## src/rtl/avg_filter_sequencer.sv

```systemverilog
// rtl/avg_filter_sequencer.sv - sample sequencer for an enable-gated 3-stage averaging filter
module avg_filter_sequencer #(
  parameter int DATA_WIDTH = 24,
  parameter int PIPE_DEPTH = 3,
  parameter int FLUSH_LEN  = 8
) (
  input  logic                  clk,
  input  logic                  reset_n,
  input  logic                  sample_valid,
  input  logic [DATA_WIDTH-1:0] sample_in,
  input  logic                  bypass,
  input  logic                  flush_req,
  output logic                  filt_enable,
  output logic [DATA_WIDTH-1:0] filt_signal,
  input  logic [DATA_WIDTH-1:0] filt_result,
  output logic                  out_valid,
  output logic [DATA_WIDTH-1:0] out_sample,
  output logic                  busy,
  output logic                  overrun
);

  localparam int FCW = (FLUSH_LEN > 1) ? $clog2(FLUSH_LEN) : 1;
  localparam int PCW = $clog2(PIPE_DEPTH + 1);
  localparam logic [FCW-1:0] FLUSH_LAST = FCW'(FLUSH_LEN - 1);
  localparam logic [PCW-1:0] PRIME_FULL = PCW'(PIPE_DEPTH);

  typedef enum logic [2:0] {
    ST_FLUSH,
    ST_IDLE,
    ST_ISSUE,
    ST_CAPTURE,
    ST_BYPASS
  } state_t;

  state_t                r_state;
  logic [FCW-1:0]        r_flush_cnt;
  logic [PCW-1:0]        r_prime_cnt;
  logic                  r_rearm;
  logic                  r_flush_pend;
  logic [DATA_WIDTH-1:0] r_pend;
  logic                  r_pend_v;
  logic                  r_overrun;
  logic                  r_filt_enable;
  logic [DATA_WIDTH-1:0] r_filt_signal;
  logic                  r_out_valid;
  logic [DATA_WIDTH-1:0] r_out_sample;
  logic                  r_busy;

  state_t                w_state_nxt;
  logic [FCW-1:0]        w_flush_cnt_nxt;
  logic [PCW-1:0]        w_prime_cnt_nxt;
  logic                  w_rearm_nxt;
  logic                  w_flush_pend_nxt;
  logic                  w_filt_enable_nxt;
  logic [DATA_WIDTH-1:0] w_filt_signal_nxt;
  logic                  w_out_valid_nxt;
  logic [DATA_WIDTH-1:0] w_out_sample_nxt;
  logic                  w_busy_nxt;
  logic                  w_consume;

  // Next state and next registered outputs; each state's action lands on the following cycle
  always_comb begin
    w_state_nxt       = r_state;
    w_flush_cnt_nxt   = r_flush_cnt;
    w_prime_cnt_nxt   = r_prime_cnt;
    w_rearm_nxt       = r_rearm;
    w_flush_pend_nxt  = r_flush_pend | flush_req;
    w_filt_enable_nxt = 1'b0;
    w_filt_signal_nxt = '0;
    w_out_valid_nxt   = 1'b0;
    w_out_sample_nxt  = r_out_sample;
    w_busy_nxt        = 1'b0;
    w_consume         = 1'b0;
    case (r_state)
      ST_FLUSH: begin
        w_filt_enable_nxt = 1'b1;
        w_busy_nxt        = 1'b1;
        w_rearm_nxt       = 1'b0;
        w_flush_pend_nxt  = 1'b0;
        if (flush_req) begin
          w_flush_cnt_nxt = '0;
        end else if (r_flush_cnt == FLUSH_LAST) begin
          w_flush_cnt_nxt = '0;
          w_prime_cnt_nxt = '0;
          w_state_nxt     = ST_IDLE;
        end else begin
          w_flush_cnt_nxt = r_flush_cnt + FCW'(1);
        end
      end
      ST_IDLE: begin
        if (flush_req || r_flush_pend) begin
          w_flush_cnt_nxt  = '0;
          w_flush_pend_nxt = 1'b0;
          w_state_nxt      = ST_FLUSH;
        end else if (r_pend_v && bypass) begin
          w_state_nxt = ST_BYPASS;
        end else if (r_pend_v && r_rearm) begin
          // filter history is stale after bypass; refill with zeros before issuing
          w_flush_cnt_nxt = '0;
          w_state_nxt     = ST_FLUSH;
        end else if (r_pend_v) begin
          w_state_nxt = ST_ISSUE;
        end
      end
      ST_ISSUE: begin
        w_filt_enable_nxt = 1'b1;
        w_filt_signal_nxt = r_pend;
        w_consume         = 1'b1;
        if (r_prime_cnt != PRIME_FULL) begin
          w_prime_cnt_nxt = r_prime_cnt + PCW'(1);
        end
        w_state_nxt = ST_CAPTURE;
      end
      ST_CAPTURE: begin
        if (r_prime_cnt == PRIME_FULL) begin
          w_out_sample_nxt = filt_result;
          w_out_valid_nxt  = 1'b1;
        end
        w_state_nxt = ST_IDLE;
      end
      ST_BYPASS: begin
        w_out_sample_nxt = r_pend;
        w_out_valid_nxt  = 1'b1;
        w_consume        = 1'b1;
        w_rearm_nxt      = 1'b1;
        w_state_nxt      = ST_IDLE;
      end
      default: begin
        w_flush_cnt_nxt = '0;
        w_state_nxt     = ST_FLUSH;
      end
    endcase
  end

  // FSM state, counters and registered outputs
  always_ff @(posedge clk or negedge reset_n) begin
    if (!reset_n) begin
      r_state       <= ST_FLUSH;
      r_flush_cnt   <= '0;
      r_prime_cnt   <= '0;
      r_rearm       <= 1'b0;
      r_flush_pend  <= 1'b0;
      r_filt_enable <= 1'b0;
      r_filt_signal <= '0;
      r_out_valid   <= 1'b0;
      r_out_sample  <= '0;
      r_busy        <= 1'b0;
    end else begin
      r_state       <= w_state_nxt;
      r_flush_cnt   <= w_flush_cnt_nxt;
      r_prime_cnt   <= w_prime_cnt_nxt;
      r_rearm       <= w_rearm_nxt;
      r_flush_pend  <= w_flush_pend_nxt;
      r_filt_enable <= w_filt_enable_nxt;
      r_filt_signal <= w_filt_signal_nxt;
      r_out_valid   <= w_out_valid_nxt;
      r_out_sample  <= w_out_sample_nxt;
      r_busy        <= w_busy_nxt;
    end
  end

  // One-deep pending sample; a strobe into an unconsumed slot is dropped and flagged
  always_ff @(posedge clk or negedge reset_n) begin
    if (!reset_n) begin
      r_pend    <= '0;
      r_pend_v  <= 1'b0;
      r_overrun <= 1'b0;
    end else if (sample_valid) begin
      if (r_pend_v && !w_consume) begin
        r_overrun <= 1'b1;
      end else begin
        r_pend   <= sample_in;
        r_pend_v <= 1'b1;
      end
    end else if (w_consume) begin
      r_pend_v <= 1'b0;
    end
  end

  assign filt_enable = r_filt_enable;
  assign filt_signal = r_filt_signal;
  assign out_valid   = r_out_valid;
  assign out_sample  = r_out_sample;
  assign busy        = r_busy;
  assign overrun     = r_overrun;

endmodule
```

## config.mk

```make
export PLATFORM = asap7
export DESIGN_NAME = avg_filter_sequencer
export DESIGN_NICKNAME = d
export VERILOG_FILES = /design/src/rtl/avg_filter_sequencer.sv
export SDC_FILE = /design/constraint.sdc
export NUM_CORES = 1
export LEC_CHECK = 0
export BUFFER_PORTS_ARGS = -buffer_cell BUFx2_ASAP7_75t_R
export CAP_MARGIN = 20
export CORE_MARGIN = 1.5
export CORE_UTILIZATION = 25
export CORNER = TC
export CTS_BUF_LIST = BUFx8_ASAP7_75t_R
export CTS_CLUSTER_DIAMETER = 25
export DETAILED_ROUTE_END_ITERATION = 10
export GPL_ROUTABILITY_DRIVEN = 0
export PLACE_DENSITY = 0.48
export RECOVER_POWER = 50
export SLEW_MARGIN = 20
export SYNTH_ARGS = -nofsm -noshare
export SYNTH_HDL_FRONTEND = slang
export SYNTH_SLANG_ARGS = --single-unit
```

## constraint.sdc

```tcl
# times in ps, capacitances in fF
create_clock -name clk -period 300 [get_ports clk]
set_clock_uncertainty 5 [all_clocks]
set_input_delay 75 -clock clk [delete_from_list [all_inputs] [get_ports clk]]
set_output_delay 75 -clock clk [all_outputs]
set_load 1 [all_outputs]
```

== After elaboration in Yosys (flattened, before gate mapping) ==
Index checks and enable logic that the tools add are counted.
Operators by class
  eq/ne operators: 15
  muxes and demuxes: 31
  bitwise operators: 3
  add/subtract/negate cells: 2
  reductions and logical operators: 21
Operators with widths (count)
  24-bit two-way mux: 2
  24-bit one-hot mux with 2 select lines: 1
  3-bit two-way mux: 11
  2-bit inequality test, second input constant: 6
  3-bit one-hot mux with 4 select lines: 1
  3-bit one-hot mux with 3 select lines: 1
  1-bit two-way mux: 8
  2-bit AND reduction: 4
  2-bit nonzero test: 4
  3-bit by 2-bit == test with 1-bit output, second input constant: 2
  3-bit == test, second input constant: 2
  2-bit two-way mux: 3
  3-bit inequality test, second input constant: 2
  1-bit one-hot mux with 2 select lines: 3
  3-bit AND reduction: 2
  2-bit OR reduction: 3
  5-bit inequality test, second input constant: 1
  2-bit one-hot mux with 2 select lines: 1
  4-bit AND reduction: 1
  3-bit by 1-bit adder with 3-bit output, second input constant: 1
  3-bit by 1-bit == test with 1-bit output, second input constant: 1
  1-bit logical AND: 3
  3-bit zero test: 1
  3-bit OR reduction: 1
  6 further kinds: 7
Word-level totals
  word-level logic and storage cells: 85
  input bits: 53
  bits in registers: 87
  output and inout port bits: 52

== Logic depth before layout (Yosys ltp) ==
  word-level depth: 7
  mapped depth: 7

== Worst setup path before layout ==
No wires, ideal clock.
  path type: register to register
  start: register r_state[2]
  end: register r_pend[0]
  data required time: 276.2 ps
  arrival: 218.5 ps
  buffers on the path: 3
  setup slack: 57.7 ps
  setup time: 18.8 ps
  cell stages (with the launch flop): 8
  path through: DFFASRHQNx1 -> BUFx6f -> XOR2x1 -> AO21x1 -> BUFx6f -> NAND2x2 -> BUFx3 -> OA21x2
Between the ends
  longest elaborated chain between the ends: 7
  elaborated cells on any way between the ends: 8
  classes of those cells: eq/ne: 2; mux: 1; bitwise: 1; reduce/logical: 4
RTL lines
  start: declaration: RTL line 35  | state_t r_state;
  start signal: assignment: RTL line 149  | r_state <= w_state_nxt;
  3-bit by 2-bit == test with 1-bit output / 3-bit == test (equally long branches): RTL line 74  | case (r_state)
  2-bit OR reduction (no source line) *
  1-bit two-way mux *: RTL line 74
  1-bit zero test *: RTL line 169  | if (r_pend_v && !w_consume) begin
  1-bit logical AND *: RTL line 169
  1-bit inverter (no source line) *
  2-bit AND reduction (no source line) *
  end signal: assignment: RTL line 172  | r_pend <= sample_in;
  end: declaration: RTL line 40  | logic [DATA_WIDTH-1:0] r_pend;
Every way passes the cells marked *; elsewhere a longest branch is shown, timed or not.
A chain may end at the register's enable or synchronous reset.

== Worst setup path after layout ==
  start: register r_state[2]
  end: register r_prime_cnt[0]
Between the ends
  longest elaborated chain between the ends: 3
  elaborated cells on any way between the ends: 8
  classes of those cells: eq/ne: 4; mux: 1; reduce/logical: 3
RTL lines
  3-bit by 2-bit == test with 1-bit output / 3-bit zero test (equally long branches): RTL line 74
  2-bit inequality test (no source line) / 2-bit nonzero test (equally long branches)
  4-bit AND reduction (no source line)
  end signal: assignment: RTL line 151  | r_prime_cnt <= w_prime_cnt_nxt;
  end: declaration: RTL line 37  | logic [PCW-1:0] r_prime_cnt;
Several ways; a longest one is shown, not always the timed one.

==> results.py <==
metrics = {
    "detailed_routing": {
        "vias_per_cell": 5.95,
        "first_pass_iters": 4,
        "wl_per_cell_um": 2.10,
        "drc": 0,
        "num_vias": 4272,
        "routed_wl_mm": 1.51,
        "drtIter0Drc": 90,
        "ant_nets": 0,
    },
    "critical_path": {
        "start_kind": "flop",
        "cp_max_fo": 23,
        "arrival_ps": 319,
        "crit_type": "reg2reg",
        "worst_ep_required_time_ps": 345,
        "cp-end-kind": "flop",
    },
    "clocking": {
        "htreeDepth": 3,
        "tritoncts": "built",
        "cts_resized": 0,
        "cts-root-buf": "BUFx8",
        "post_cts.repair.setup_buffers": 0,
        "clk_pin_slew_worst_paths_ps": 17,
        "clockBufferDepth": 2,
        "ctsHoldBuffers": 0,
        "cts_sinks": 87,
        "clk_latency_ps": 55,
        "numCtsBuffers": 9,
    },
    "die": {
        "die_area_sq_um": 340,
        "num_rows": 56,
        "start_util": 0.256,
        "die_w_um": 18.4,
        "core_sq_um": 233,
        "die_y_um": 18.4,
        "io_pins": 105,
    },
    "grt": {
        "grt_first_pass_wirelength_mm": 2.28,
        "grt_use_total": 0.0542,
        "grt_pass1_vias": 4012,
        "grt.m2_usage": 0.122,
        "m4_usage": 0.0208,
        "top_usage_layer": "M2",
        "grt_max_degree": 38,
        "overflow": 0,
        "m3_usage": 0.103,
    },
    "synth": {
        "synthCells": 414,
        "netlist_area_sq_um": 59.5,
        "ys_types": 29,
        "synth-compound-area-share": 0.188,
        "ys_ff_latch": 87,
        "synth_comb_area_leader": "compound AO/OA/AOI/OAI gates",
        "synth.yosys.seq_area_share": 0.554,
        "synthXorXnorAreaFrac": 0.00294,
        "synthAdderAreaFrac": 0,
        "synth_area_per_cell_sq_um": 0.144,
        "synthSimpleGateAreaFrac": 0.144,
        "ys_warn_count": 1,
    },
    "power": {
        "p_sw_frac": 0.313,
        "ir_drop_mv": 2.28,
        "clockPowerShare": 0.359,
        "p_comb_frac": 0.224,
        "cellLeakagePower_nw": 56.3,
        "power_density_mw_per_mm2": 8840,
        "p_int_mw": 0.455,
        "switchingPower_mw": 0.207,
        "seqPwrFrac": 0.418,
    },
    "timing": {
        "max_slew.worst_pin.slew_ps": 168,
        "setup-tns-final_ps": 0,
        "rsz0062_at_grt": "no",
        "slew_violations": 0,
        "finalCriticalPeriod_ps": 274,
        "hold_viol": 0,
        "relSlewSlack": 0.474,
        "clock.fmax_mhz": 3650,
        "setup_viol": 0,
        "finalCritPeriodShare": 0.914,
    },
    "cells_and_area": {
        "postLayoutCellArea_sq_um": 74.9,
        "final_core_util": 0.322,
        "final_cell_mix": "BUFx2, INVx1, DFFASRHQNx1, TIEHIx1, AO21x1",
        "drive_gt1_frac": 0.351,
        "fillCellCount": 1156,
        "n_antenna_cell": 0,
        "fin_nets": 655,
        "layout_commonest_cell": "BUFx2",
        "area_delta_synth_final_pct": 25.8,
    },
    "placed_design": {
        "portBuffers": 104,
        "dp_hpwl_mm": 1.12,
        "place_area_sq_um": 73.0,
    },
    "outcome": {
        "status": "complete, no violations",
    },
    "job": {
        "cap_violations": 0,
    },
    "worst_hold_path": {
        "hp-class": "in2async",
    },
}
-- worst max-delay path: stages, from the launching register on --
cell	delay, ps
DFFASRHQNx1	78
BUFx3	48
AND3x1	54
BUFx3	34
AOI221x1	20
AO21x1	27
-- Yosys cell counts (all sizes together) --
master / number / share of area
AOI221: 1 / 0.0034
NOR2: 3 / 0.0054
XOR2: 1 / 0.0029
AND4: 1 / 0.0017
AO221: 3 / 0.0073
AO21: 76 / 0.12
DFFASRHQN: 87 / 0.55
OR2: 2 / 0.0029
OR4: 2 / 0.0034
INV: 87 / 0.064
OA21: 28 / 0.048
AND5: 1 / 0.0020
NAND2: 4 / 0.0078
OAI21: 2 / 0.0039
AND3: 52 / 0.076
BUF: 29 / 0.046
TIEHI: 1 / 0.00073
OR3: 2 / 0.0029
AOI21: 2 / 0.0039
AOI22: 2 / 0.0049
AND2: 27 / 0.040
OR5: 1 / 0.0020
-- cell type report --
| cell class | instances | area [sq um] | share of cell area |
|---|---|---|---|
| clock buffer | 10 | 1.75 | 0.0234 |
| clock inverter | 5 | 0.321 | 0.00428 |
| inverter | 87 | 3.83 | 0.0512 |
| multi-input combinational | 210 | 19.9 | 0.266 |
| sequential | 87 | 33.0 | 0.440 |
| tap | 112 | 3.27 | 0.0436 |
| tie | 87 | 3.81 | 0.0508 |
| timing repair buffer | 120 | 9.01 | 0.120 |
-- metrics by stage --
stage	total power [mW]	cells	setup slack, ps	hold slack (ps)
after floorplan	0.384	500	57.7	48.7
after global placement	0.432	703	31.7	51.3
after detailed placement	0.432	703	29.0	51.4
after CTS	0.671	718	26.0	19.8
after global routing	0.690	718	16.9	28.1
final	0.663	718	25.9	29.3
-- sequential cells by signal, summed over array words and instances, names as in the netlist, 2 cells and up --
register	count
filt_signal	24
r_state	3
out_sample	24
r_flush_cnt	3
r_pend	24
r_prime_cnt	2
-- power by group through the flow --
stage	logic [mW]	registers [mW]	clock network (mW)
final	0.148	0.277	0.238
after global routing	0.158	0.278	0.255
after CTS	0.150	0.277	0.244
after detailed placement	0.150	0.283	0
after global placement	0.149	0.283	0
after floorplan	0.103	0.281	0
-- final timing paths --
kind	startpoint	depth (start not counted)	to	slack (ps)
min reg2reg	overrun$_DFFE_PN0P_	1	overrun$_DFFE_PN0P_	51
max reg2reg	r_state[2]$_DFFE_PN0P_	5	r_prime_cnt[0]$_DFFE_PN0P_	26
min in group clk	bypass	2	r_state[2]$_DFFE_PN0P_	37
max in group asynchronous	reset_n	2	out_sample[19]$_DFFE_PN0P_	126
max	r_state[2]$_DFFE_PN0P_	5	r_prime_cnt[0]$_DFFE_PN0P_	26
min	reset_n	1	filt_signal[12]$_DFF_PN0_	29
-- kinds of logic (layout without fill, tap and decap cells) --
family | count (synthesis) | in the layout
and+or+nand+nor | 95 | 95
AOI/OAI and AO/OA | 114 | 114
buffers and inverters | 116 | 222
DFF | 87 | 87
xor gates and xnor gates | 1 | 1
other | 1 | 87
-- metal layers --
metal / wire length (um) / part of all wire
M4: 127 / 0.084
M6: 0 / 0
M7: 0 / 0
M5: 72 / 0.048
M2: 611 / 0.40
M3: 697 / 0.46
Note: power is estimated with default switching activity, not from simulation.
